## src/rtl/vending_fsm_param.sv

```systemverilog
// Coin-operated vending controller. It accumulates coded coins up to a credit cap
// and vends through a held request/ack handshake. Change and refunds are paid out
// one UNIT coin per change_ack.
module vending_fsm_param #(
    parameter int PRICE      = 30,
    parameter int UNIT       = 10,
    parameter int COIN_W     = 2,
    parameter int MAX_CREDIT = 40,
    parameter int CREDIT_W   = 8
) (
    input  logic                clk,
    input  logic                rst,
    input  logic                coin_valid,
    input  logic [COIN_W-1:0]   coin_code,
    input  logic                cancel,
    input  logic                vend_ack,
    input  logic                change_ack,
    output logic                coin_accept,
    output logic                coin_reject,
    output logic                vend,
    output logic                change_valid,
    output logic [CREDIT_W-1:0] credit,
    output logic                busy
);

    typedef enum logic [1:0] {IDLE, COLLECT, VEND, CHANGE} state_t;

    localparam logic [CREDIT_W:0]   PRICE_X = (CREDIT_W+1)'(PRICE);
    localparam logic [CREDIT_W:0]   MAX_X   = (CREDIT_W+1)'(MAX_CREDIT);
    localparam logic [CREDIT_W:0]   UNIT_X  = (CREDIT_W+1)'(UNIT);
    localparam logic [CREDIT_W-1:0] UNIT_C  = CREDIT_W'(UNIT);

    state_t              state, state_n;
    logic [CREDIT_W-1:0] credit_n;
    logic                accept_n, reject_n, vend_n, change_valid_n;
    logic [CREDIT_W:0]   sum, sum_less_price;

    // Coin code k is worth k*UNIT, widened so credit + value cannot overflow.
    function automatic logic [CREDIT_W:0] coin_value(input logic [COIN_W-1:0] code);
        return (CREDIT_W+1)'(code) * UNIT_X;
    endfunction

    always_ff @(posedge clk) begin
        if (rst) begin
            state        <= IDLE;
            credit       <= '0;
            coin_accept  <= 1'b0;
            coin_reject  <= 1'b0;
            vend         <= 1'b0;
            change_valid <= 1'b0;
        end else begin
            state        <= state_n;
            credit       <= credit_n;
            coin_accept  <= accept_n;
            coin_reject  <= reject_n;
            vend         <= vend_n;
            change_valid <= change_valid_n;
        end
    end

    always_comb begin
        state_n        = state;
        credit_n       = credit;
        accept_n       = 1'b0;
        reject_n       = 1'b0;
        vend_n         = vend;
        change_valid_n = change_valid;
        sum            = {1'b0, credit} + coin_value(coin_code);
        sum_less_price = sum - PRICE_X;

        case (state)
            IDLE, COLLECT: begin
                if (cancel && state == COLLECT) begin
                    // Refund wins over a coin arriving in the same cycle.
                    reject_n       = coin_valid;
                    state_n        = CHANGE;
                    change_valid_n = 1'b1;
                end else if (coin_valid) begin
                    if (coin_code == '0 || sum > MAX_X) begin
                        reject_n = 1'b1;
                    end else begin
                        accept_n = 1'b1;
                        if (sum >= PRICE_X) begin
                            credit_n = sum_less_price[CREDIT_W-1:0];
                            state_n  = VEND;
                            vend_n   = 1'b1;
                        end else begin
                            credit_n = sum[CREDIT_W-1:0];
                            state_n  = COLLECT;
                        end
                    end
                end
            end
            VEND: begin
                reject_n = coin_valid;
                if (vend_ack) begin
                    vend_n = 1'b0;
                    if (credit != '0) begin
                        state_n        = CHANGE;
                        change_valid_n = 1'b1;
                    end else begin
                        state_n = IDLE;
                    end
                end
            end
            CHANGE: begin
                reject_n = coin_valid;
                if (credit == '0) begin
                    change_valid_n = 1'b0;
                    state_n        = IDLE;
                end else if (change_ack && change_valid) begin
                    // Clamp at zero so a mis-sized credit can never wrap.
                    if (credit <= UNIT_C) begin
                        credit_n       = '0;
                        change_valid_n = 1'b0;
                        state_n        = IDLE;
                    end else begin
                        credit_n = credit - UNIT_C;
                    end
                end
            end
            default: state_n = IDLE;
        endcase
    end

    assign busy = (state == VEND) || (state == CHANGE);

endmodule
```

## config.mk

```make
export PLATFORM = ihp-sg13g2
export DESIGN_NAME = vending_fsm_param
export DESIGN_NICKNAME = d
export VERILOG_FILES = /design/src/rtl/vending_fsm_param.sv
export SDC_FILE = /design/constraint.sdc
export NUM_CORES = 1
export LEC_CHECK = 0
export BUFFER_PORTS_ARGS = -buffer_cell sg13g2_buf_2
export CAP_MARGIN = 10
export CORE_ASPECT_RATIO = 1.1
export CORE_UTILIZATION = 48
export DETAILED_ROUTE_END_ITERATION = 8
export GPL_TIMING_DRIVEN = 0
export PLACE_DENSITY = 0.71
export SLEW_MARGIN = 20
export SYNTH_ARGS = -nofsm -noshare
export SYNTH_HDL_FRONTEND = slang
export SYNTH_SLANG_ARGS = --single-unit
export TNS_END_PERCENT = 5
```

## constraint.sdc

```tcl
create_clock -name clk -period 1.15 [get_ports clk]
set_input_delay 0.0575 -clock clk [delete_from_list [all_inputs] [get_ports clk]]
set_output_delay 0.0575 -clock clk [all_outputs]
set_load 0.05 [all_outputs]
```

== Word-level counts from Yosys, hierarchy flattened ==
Cells that the tools add are included.
Word-level totals
  bits in registers: 14
  input bits: 8
  output and inout bits: 13
  logic and storage cells: 84
Cells by class
  add/sub/neg operators: 3
  $mul: 1
  $lt $le $gt $ge: 3
  equal/unequal tests: 16
  muxes and demuxes: 36
  bitwise logic cells: 2
  reduce and logical (&&, ||, !) cells: 17
Operators by type and width (number)
  8-bit two-way mux: 7
  2-bit two-way mux: 9
  2-bit inequality test (second input constant): 9
  8-bit case mux with 2 select lines: 1
  1-bit two-way mux: 15
  3-bit inequality test (second input constant): 4
  6-bit AND reduction: 2
  5-bit AND reduction: 2
  8-bit by 6-bit adder with 9-bit output: 1
  9-bit by 5-bit greater-or-equal comparator with 1-bit output (second input constant): 1
  9-bit by 6-bit greater-than comparator with 1-bit output (second input constant): 1
  8-bit by 4-bit <= comparator with 1-bit output (second input constant): 1
  8-bit zero test: 1
  8-bit nonzero test: 1
  8-bit by 4-bit subtractor with 8-bit output (second input constant): 1
  8-bit by 5-bit subtractor with 8-bit output (second input constant): 1
  2-bit case mux with 3 select lines: 1
  2-bit by 3-bit multiplier with 5-bit output (second input constant): 1
  2-bit == test (second input constant): 2
  2-bit zero test: 2
  1-bit case mux with 2 select lines: 2
  2-bit nonzero test: 2
  2-bit OR reduction: 2
  4-bit OR reduction: 1
  5 further kinds: 8

== Longest topological paths before layout ==
Gate-level depths: netlist (run 1).
  depth in word-level cells: 8
  mapped depth: 9
  gate-level depth less buffers: 7

== Worst setup path before layout (run 1) ==
No wires, ideal clock.
  path type: register to register
  start point: register credit[2]
  end point: register credit[1]
  setup time: 138 ps
  data arrival time: 1253 ps
  data required time: 1012 ps
  slack: -241 ps
  stages on the path, launching flop included: 8
  buffers on the path: 1
  clock period less this slack: 1391 ps
  path through: dfrbpq_1 buf_8 a21oi_1 o21ai_1 nor2_1 xnor2_1 nand2b_1 a221oi_1
Between the ends
  word-level cells in the longest chain between the ends: 7
  elaborated cells on any way between the ends: 17
  those cells by class: 1 x add/sub; 3 x order compare; 2 x eq/ne; 8 x mux; 3 x reduce/logical
Ends and longest elaborated chain
  from (decl): RTL line 22  | output logic [CREDIT_W-1:0] credit,
  from (signal assigned): RTL line 53  | credit <= credit_n;
  8-bit by 6-bit adder with 9-bit output: RTL line 68  | sum = {1'b0, credit} + coin_value(coin_code);
  9-bit by 5-bit greater-or-equal comparator with 1-bit output: RTL line 83  | if (sum >= PRICE_X) begin
  8-bit two-way mux: RTL line 83
  8-bit two-way mux: RTL line 79  | if (coin_code == '0 || sum > MAX_X) begin
  8-bit two-way mux: RTL line 78  | end else if (coin_valid) begin
  8-bit two-way mux: RTL line 73  | if (cancel && state == COLLECT) begin
  8-bit case mux with 2 select lines: RTL line 71  | case (state)
Parallel ways exist; a longest one is shown, timed or not. The select of a mux whose other input is x is not followed.
A chain may end at the register's enable or synchronous reset.

== Worst setup path in the final report (run 1) ==
Same ends and word-level chain as after synthesis.

==> results.json, run 1 <==
{
  "layout_common_cells": "36 x buf_1, 32 x buf_2, 28 x o21ai_1, 20 x nor2_1, 15 x inv_1",
  "layout_setup_ws_ps": -202,
  "grt_max_degree": 9,
  "grt_antenna_before_repair": 0,
  "layout_commonest_cell": "buf_1",
  "die_w_um": 102,
  "yosysUniqueCellTypes": 33,
  "cts_made_buffers": 3,
  "max_freq_ghz": 0.740,
  "period_needed_ps": 1350,
  "grt_pass1_vias": 1642,
  "timing.hold.ws_ps": 31.4,
  "end_kind": "flip-flop",
  "clkSlewWorstSetupHoldPaths_ps": 50,
  "cpMaxStageDelayCell": "dfrbpq_2",
  "cp_data_arrival_time_ps": 1390,
  "hold_class": "input pin to flip-flop",
  "p_int_mw": 1.07,
  "p_seq_share_pct": 43.6,
  "clock-root-buffer": "buf_4",
  "diodes": 0,
  "finalMaxSlewViolations": 0,
  "netlist_area_um2": 2380,
  "start_util_pct": 49.8,
  "status": "finished, violations left",
  "crit_buf_inv": 3,
  "relSlewSlack_pct": 91.4,
  "grt_pass1_wl_um": 9790,
  "maxCapViolCount": 0,
  "placementRows": 19,
  "htree_levels": 1,
  "p_per_area_nw_per_um2": 494,
  "placed_area_um2": 2730,
  "n_fill_cell": 250,
  "worstMarginPinSlew_ps": 216,
  "clk_latency_ps": 180,
  "hold_viol": 0,
  "period_share_pct": 118,
  "wl_per_cell_um": 22.0,
  "power_leakage_nw": 119,
  "core_area_um2": 4790,
  "yosys.area.top_type": "dfrbpq_1",
  "fin_skew_ps": 2.79,
  "ant_nets": 0,
  "synth-seq-cells": 13,
  "first_iter_violations": 152,
  "crit_end": "credit[1]$_SDFFE_PP0P_",
  "p_total_mw": 1.59,
  "rr_worst_depth": 9,
  "top_level_ports": 21,
  "stdcell_area_um2": 3230,
  "drive_gt1_share_pct": 25.3,
  "grt_use_total_pct": 7.67,
  "crit_required_ps": 1190,
  "synth.top_cell.area_share_pct": 26.7,
  "vias": 1740,
  "chipHeight_um": 109,
  "critPathLaunchType": "flip-flop",
  "drc": 0,
  "setup-tns-final_ps": -1720,
  "cts_sinks": 13,
  "io_buffers": 17,
  "hpwl_um": 4230,
  "critPathTopFamily": "simple AND/OR/NAND/NOR gates",
  "tap_cells": 0,
  "ff2ff_setup_slack_ps": -200,
  "wirelength_um": 6090,
  "worstPathCellList": "buf_8 -> buf_16 -> or3_1 -> or2_1 -> and2_2 -> a21oi_2 -> buf_2 -> nor2_1 -> a221oi_1",
  "sw_frac_of_total_pct": 32.8,
  "register_area_um2": 650,
  "rr_startpoint": "credit[2]$_SDFFE_PP0P_",
  "ys_top_cells_by_area": "dfrbpq_1 27%, o21ai_1 11%, a21oi_1 7.2%",
  "syn_avg_cell_area_um2": 12.0,
  "worst_r2r_endpoint": "credit[1]$_SDFFE_PP0P_",
  "rsz0062_at_grt": "true",
  "crit_fanout": 7,
  "grt-ovfl-total": 0,
  "vias_per_cell": 6.28,
  "p_comb_share_pct": 43.3,
  "clk_path_buf_depth": 2,
  "cp.depth": 9,
  "crit_path_max_incr_delay_ps": 210,
  "worstSetupPathType": "flip-flop to flip-flop",
  "critPathLaunch": "credit[2]$_SDFFE_PP0P_",
  "ys_seq_area_share_pct": 26.7,
  "syn2layout_area_growth_pct": 35.3,
  "die_area_um2": 11100,
  "cts_tree": "done",
  "drv_fanout": 0,
  "ys.warnings.count": 1,
  "netlist_instances": 198,
  "multi_input_area_um2": 1560,
  "gp_congestion": 0.466,
  "violations": "setup timing",
  "power.switching_mw": 0.523,
  "pwr-share-clk_pct": 13.1,
  "peakVddDrop_mv": 3.89,
  "final_nets": 286,
  "drt-pass1-iter-count": 4,
  "setup_violations": 12
}
logic make-up (layout without fill, tap and decap cells):
kind of cell,after synthesis,in the layout,share of synthesized area (%)
simple gates,84,84,32.3
mux,1,1,0.761
flops,13,13,26.7
xor+xnor,3,3,1.83
other cells,2,14,0.609
compound gates,65,65,28.1
buf+inv,30,97,9.74
state kept, by name, indices dropped and copies added, names as in the netlist:
signal        count
change_valid      1
vend              1
state             2
coin_accept       1
coin_reject       1
credit            7
metrics by stage:
stage | worst slack (ps) | utilization [%] | cells
4_1_cts | -156 | 64.4 | 266
3_3_place_gp | -191 | 55.3 | 227
2_1_floorplan | -117 | - | 210
3_5_place_dp | -405 | 56.9 | 238
6_report | -202 | 67.3 | 277
5_1_grt | -294 | 67.3 | 277
worst reg2reg max path, stage by stage (launching register included):
cell,delay (ps)
dfrbpq_2,210
buf_8,80
buf_16,70
or3_1,170
or2_1,170
and2_2,120
a21oi_2,110
buf_2,120
nor2_1,40
a221oi_1,130
Yosys cell counts:
| library cell | instances |
|---|---|
| a21o_1 | 2 |
| nand3_1 | 4 |
| and3_1 | 3 |
| xor2_1 | 1 |
| nand3b_1 | 1 |
| buf_4 | 2 |
| o21ai_1 | 28 |
| nand2b_1 | 2 |
| dfrbpq_1 | 13 |
| or2_1 | 5 |
| a22oi_1 | 4 |
| tiehi | 1 |
| or3_1 | 3 |
| a21oi_2 | 3 |
| xnor2_1 | 2 |
| nand4_1 | 1 |
| nor3_1 | 13 |
| buf_1 | 8 |
| or4_1 | 3 |
| nor2b_1 | 4 |
| nand2_1 | 11 |
| a221oi_1 | 9 |
| nor2_1 | 21 |
| mux2_1 | 1 |
| a21oi_1 | 19 |
| buf_2 | 5 |
| and4_1 | 1 |
| and2_1 | 9 |
| nor3_2 | 2 |
| inv_1 | 14 |
| tielo | 1 |
| nor4_1 | 1 |
| buf_8 | 1 |
repair_timing:
action	4_1_cts	5_1_grt
setup buffers	25	11
cloned	0	0
resized for setup	25	10
endpoints found under the setup margin	13	13
pin swaps	26	14
hold buffers	0	0
how the worst min path moves through the flow:
stage / cells after the start / from / to / slack [ps]
2_1_floorplan: 1 / vend_ack / vend$_SDFFE_PP0P_ / 140
3_3_place_gp: 2 / vend_ack / vend$_SDFFE_PP0P_ / 220
3_5_place_dp: 2 / vend_ack / vend$_SDFFE_PP0P_ / 220
4_1_cts: 2 / vend_ack / vend$_SDFFE_PP0P_ / 30
5_1_grt: 2 / vend_ack / vend$_SDFFE_PP0P_ / 20
6_report: 2 / vend_ack / vend$_SDFFE_PP0P_ / 30
power groups by stage:
stage | clock (mW) | combinational, mW | sequential [mW]
after floorplan | 0 | 0.342 | 0.758
after global placement | 0 | 0.507 | 0.704
after detailed placement | 0 | 0.534 | 0.705
after CTS | 0.213 | 0.638 | 0.692
after global routing | 0.237 | 0.744 | 0.698
final | 0.209 | 0.691 | 0.694
area by class of cell:
class | count | share of cell area (%)
Sequential cell | 13 | 20.1
Buffer | 15 | 5.46
Multi-Input combinational cell | 153 | 48.4
Clock buffer | 3 | 1.35
Clock inverter | 1 | 0.169
Timing Repair Buffer | 64 | 19.0
Inverter | 14 | 2.36
Tie cell | 14 | 3.15
metal layers:
layer	routed length, um	global-route usage, %	vias to the layer above	share of wire, %
Metal1	-	-	847	-
Metal2	2980	20.9	780	49
Metal5	15	0	-	0.25
Metal4	653	0.745	2	11
Metal3	2450	10.6	111	40
(Power assumes the default switching activity.)
==> inputs of run 2 (changes only) <==
--- a/config.mk
+++ b/config.mk
@@ -16,4 +16,4 @@
 export SYNTH_ARGS = -nofsm -noshare
 export SYNTH_HDL_FRONTEND = slang
 export SYNTH_SLANG_ARGS = --single-unit
-export TNS_END_PERCENT = 5
+export TNS_END_PERCENT = 50
==> results.json, run 2 (synthesized netlist as in run 1, its figures left out) <==
{
  "worstSetupPathType": "flip-flop to flip-flop",
  "chipHeight_um": 109,
  "finalMaxSlewViolations": 0,
  "utilization_pct": 70.7,
  "cts_made_buffers": 3,
  "drc": 0,
  "worstMarginPinSlew_ps": 221,
  "cts_tree": "done",
  "grt_pass1_wl_um": 10500,
  "status": "finished, violations left",
  "first_iter_violations": 251,
  "clk_latency_ps": 180,
  "crit_buf_inv": 5,
  "drv_fanout": 0,
  "top_register": "credit",
  "worstPathCellList": "buf_8 -> buf_16 -> buf_1 -> nand2_1 -> o21ai_1 -> a22oi_1 -> buf_4 -> a21oi_2 -> buf_1 -> o21ai_1 -> nand3_1",
  "p_per_area_nw_per_um2": 491,
  "tap_cells": 0,
  "gp_congestion": 0.480,
  "crit_required_ps": 1210,
  "dp_slack_ps": -419,
  "drive_gt1_share_pct": 25.0,
  "critPathLaunchType": "flip-flop",
  "period_share_pct": 117,
  "fin_skew_ps": 2.09,
  "clkSlewWorstSetupHoldPaths_ps": 50,
  "p_total_mw": 1.66,
  "io_buffers": 17,
  "core_area_um2": 4790,
  "grt_use_total_pct": 8.32,
  "diodes": 0,
  "stdcell_area_um2": 3390,
  "n_fill_cell": 236,
  "htree_levels": 1,
  "hold_class": "input pin to flip-flop",
  "placed_area_um2": 2760,
  "syn2layout_area_growth_pct": 42.0,
  "maxCapViolCount": 0,
  "setup-tns-final_ps": -1670,
  "setup_violations": 12,
  "grt_antenna_before_repair": 0,
  "start_util_pct": 49.8,
  "relSlewSlack_pct": 91.2,
  "largest_reg_flops": 7,
  "vias": 1841,
  "critPathTopFamily": "buffers and inverters",
  "placementRows": 19,
  "clock-root-buffer": "buf_4",
  "layout_common_cells": "46 x buf_1, 31 x buf_2, 28 x o21ai_1, 19 x nor2_1",
  "die_w_um": 102,
  "final_nets": 297,
  "post-place-cells": 238,
  "crit_path_max_incr_delay_ps": 210,
  "max_freq_ghz": 0.743,
  "timing.hold.ws_ps": 33.2,
  "wl_per_cell_um": 23.4,
  "grt_max_degree": 9,
  "period_needed_ps": 1350,
  "cp_data_arrival_time_ps": 1410,
  "vias_per_cell": 6.39,
  "wirelength_um": 6740,
  "cts_sinks": 13,
  "hpwl_um": 4230,
  "cpMaxStageDelayCell": "dfrbpq_2",
  "top_regs": "credit (7), state (2)",
  "grt_pass1_vias": 1720,
  "die_area_um2": 11100,
  "violations": "setup timing",
  "ant_nets": 0,
  "grt-ovfl-total": 0,
  "power_leakage_nw": 113,
  "clk_path_buf_depth": 2,
  "cts_hold_buf": 0,
  "top_level_ports": 21,
  "hold_viol": 0,
  "rsz0062_at_grt": "true",
  "crit_fanout": 7,
  "layout_commonest_cell": "buf_1",
  "end_kind": "flip-flop",
  "finalNonFillerCells": 288,
  "drt-pass1-iter-count": 4,
  "layout_setup_ws_ps": -195,
  "peakVddDrop_mv": 3.78
}
-- run 2: power breakdown --
| group | internal, mW | switching, mW | total, mW |
|---|---|---|---|
| registers | 0.672 | 0.0204 | 0.693 |
| clock network | 0.0992 | 0.108 | 0.207 |
| logic | 0.343 | 0.418 | 0.762 |
| total | 1.11 | 0.547 | 1.66 |
-- run 2: layout make-up --
| type | instances | area (um^2) | share of cell area (%) |
|---|---|---|---|
| Multi-Input combinational cell | 153 | 1570 | 46.2 |
| Timing Repair Buffer | 75 | 715 | 21.1 |
| Sequential cell | 13 | 651 | 19.2 |
| Buffer | 15 | 227 | 6.70 |
| Tie cell | 14 | 102 | 3.00 |
| Inverter | 14 | 76.2 | 2.25 |
| Clock buffer | 3 | 43.5 | 1.29 |
| Clock inverter | 1 | 5.44 | 0.161 |
-- run 2: worst paths after layout --
kind | startpoint | end | slack, ps | depth (start not counted)
hold reg to reg | vend$_SDFFE_PP0P_ | vend$_SDFFE_PP0P_ | 310 | 2
setup / recovery | credit[2]$_SDFFE_PP0P_ | credit[4]$_SDFFE_PP0P_ | -200 | 11
setup reg to reg | credit[2]$_SDFFE_PP0P_ | credit[4]$_SDFFE_PP0P_ | -200 | 11
hold / removal | vend_ack | vend$_SDFFE_PP0P_ | 30 | 2
-- run 2: what timing repair did --
item / CTS / global route
endpoints found under the hold margin: 0 / 0
endpoints found under the setup margin: 12 / 12
pin swaps: 22 / 15
setup buffers: 37 / 10
resized for setup: 25 / 9
-- run 2: per-layer routing --
metal / vias up / share of wire (%) / global-route usage (%) / wire (um)
Metal1: 874 / - / - / -
Metal2: 789 / 45 / 22.6 / 3070
Metal3: 178 / 38 / 10.8 / 2560
Metal4: 0 / 17 / 1.80 / 1110
Metal5: - / 0 / 0 / 0
==> inputs of run 3 (changes only) <==
--- a/config.mk
+++ b/config.mk
@@ -10,8 +10,8 @@
 export CORE_ASPECT_RATIO = 1.1
 export CORE_UTILIZATION = 48
 export DETAILED_ROUTE_END_ITERATION = 8
-export GPL_TIMING_DRIVEN = 0
-export PLACE_DENSITY = 0.71
+export GPL_TIMING_DRIVEN = 1
+export PLACE_DENSITY = 0.68
 export SLEW_MARGIN = 20
 export SYNTH_ARGS = -nofsm -noshare
 export SYNTH_HDL_FRONTEND = slang
==> constraint.sdc (replaced) <==
create_clock -name clk -period 1.5 [get_ports clk]
set_input_delay 0.075 -clock clk [delete_from_list [all_inputs] [get_ports clk]]
set_output_delay 0.075 -clock clk [all_outputs]
set_load 0.05 [all_outputs]
==> results.json, run 3 (synthesized netlist as in run 1, its figures left out) <==
{
  "htree_levels": 1,
  "utilization_pct": 57.6,
  "drt-pass1-iter-count": 4,
  "cts_tree": "done",
  "wirelength_um": 5380,
  "core_area_um2": 4790,
  "grt_pass1_vias": 1536,
  "register_area_um2": 642,
  "hold_viol": 0,
  "finalMaxSlewViolations": 0,
  "grt_use_total_pct": 6.96,
  "stdcell_area_um2": 2760,
  "p_per_area_nw_per_um2": 396,
  "placed_area_um2": 2670,
  "maxCapViolCount": 0,
  "cts_made_buffers": 3,
  "drc": 0,
  "fin_skew_ps": 1.17,
  "top_register": "credit",
  "layout_common_cells": "28 x o21ai_1, 23 x buf_2, 21 x buf_1, 20 x nor2_1, 19 x a21oi_1",
  "gp_congestion": 0.488,
  "relSlewSlack_pct": 86.4,
  "final_nets": 252,
  "layout_commonest_cell": "o21ai_1",
  "power_leakage_nw": 135,
  "clkSlewWorstSetupHoldPaths_ps": 50,
  "max_freq_ghz": 0.706,
  "setup-tns-final_ps": 0,
  "end_kind": "flip-flop",
  "largest_reg_flops": 7,
  "cp_data_arrival_time_ps": 1470,
  "tap_cells": 0,
  "rsz0062_at_grt": "false",
  "hpwl_um": 4470,
  "n_fill_cell": 293,
  "top_regs": "credit (7), state (2)",
  "vias_per_cell": 6.26,
  "chipHeight_um": 109,
  "placementRows": 19,
  "clk_path_buf_depth": 2,
  "top_level_ports": 21,
  "drv_fanout": 0,
  "hold_class": "input pin to flip-flop",
  "grt_pass1_wl_um": 9040,
  "vias": 1520,
  "start_util_pct": 49.8,
  "period_share_pct": 94.4,
  "syn2layout_area_growth_pct": 15.7,
  "grt_use_metal3_pct": 10.8,
  "busiest_layer": "Metal2",
  "grt_max_degree": 9,
  "diodes": 0,
  "io_buffers": 19,
  "period_needed_ps": 1420,
  "grt_antenna_before_repair": 0,
  "crit_required_ps": 1560,
  "setup_violations": 0,
  "grt-ovfl-total": 0,
  "wl_per_cell_um": 22.1,
  "die_w_um": 102,
  "multi_input_area_um2": 1500,
  "first_iter_violations": 131,
  "peakVddDrop_mv": 2.95,
  "grt_util_metal4_pct": 0.263,
  "worstMarginPinSlew_ps": 342,
  "cts_sinks": 13,
  "critPathLaunchType": "flip-flop",
  "ant_nets": 0,
  "gr-usage-metal2_pct": 17.8,
  "status": "finished clean",
  "crit_fanout": 8,
  "worstSetupPathType": "flip-flop to flip-flop",
  "clk_latency_ps": 170,
  "clock-root-buffer": "buf_4",
  "die_area_um2": 11100,
  "cts_hold_buf": 0,
  "drive_gt1_share_pct": 14.8
}
## run 3: cell types whose count changed in the layout (fill, tap and decap cells not counted), sizes merged
cell,delta
buf,-45
## run 3: final cells by class
type / count / share of cell area (%)
multi-input cells: 153 / 54.5
flip-flops and latches: 13 / 23.3
clock buffers: 3 / 1.58
repair buffers: 45 / 13.9
clock inverters: 1 / 0.197
tie cells: 14 / 3.68
inverters: 14 / 2.76
## run 3: worst max-delay path, cell delays in order (launching register included)
cell and delay [ps]:
dfrbpq_2 230, buf_8 100, buf_2 100, nand2_1 40
o21ai_1 50, a22oi_1 260, a21oi_2 210, or4_1 230
a21oi_2 60
## run 3: final timing paths
kind                            endpoint                   start  slack (ps)  cells after the start
setup / recovery  credit[6]$_SDFFE_PP0P_  credit[2]$_SDFFE_PP0P_          80                      8
hold / removal         vend$_SDFFE_PP0P_                vend_ack          50                      2
setup reg to reg  credit[6]$_SDFFE_PP0P_  credit[2]$_SDFFE_PP0P_          80                      8
hold reg to reg        vend$_SDFFE_PP0P_       vend$_SDFFE_PP0P_         310                      2
## run 3: layer usage
layer,wire (um),part of all wire (%)
Metal5,0,0
Metal4,276,5.1
Metal2,2750,51
Metal3,2350,44
## run 3: power breakdown
| group | switching, mW | internal, mW | total [mW] |
|---|---|---|---|
| Combinational | 0.252 | 0.151 | 0.403 |
| Sequential | 0.0278 | 0.514 | 0.542 |
| Clock | 0.0722 | 0.0758 | 0.148 |
## run 3: timing repair
item                       CTS  global route
setup buffers                0             4
resized for setup            0             6
setup endpoints to repair    0             8
## run 3: stage by stage
stage / std cells / power [mW] / setup WS (ps) / hold WS, ps
6_report: 243 / 1.09 / 84.3 / 48.4
3_5_place_dp: 235 / 0.936 / 68.1 / 234
5_1_grt: 243 / 1.16 / 5.72 / 54.6
3_3_place_gp: 235 / 0.926 / 104 / 231
2_1_floorplan: 210 / 0.838 / 109 / 162
4_1_cts: 239 / 1.08 / 43.5 / 46.5
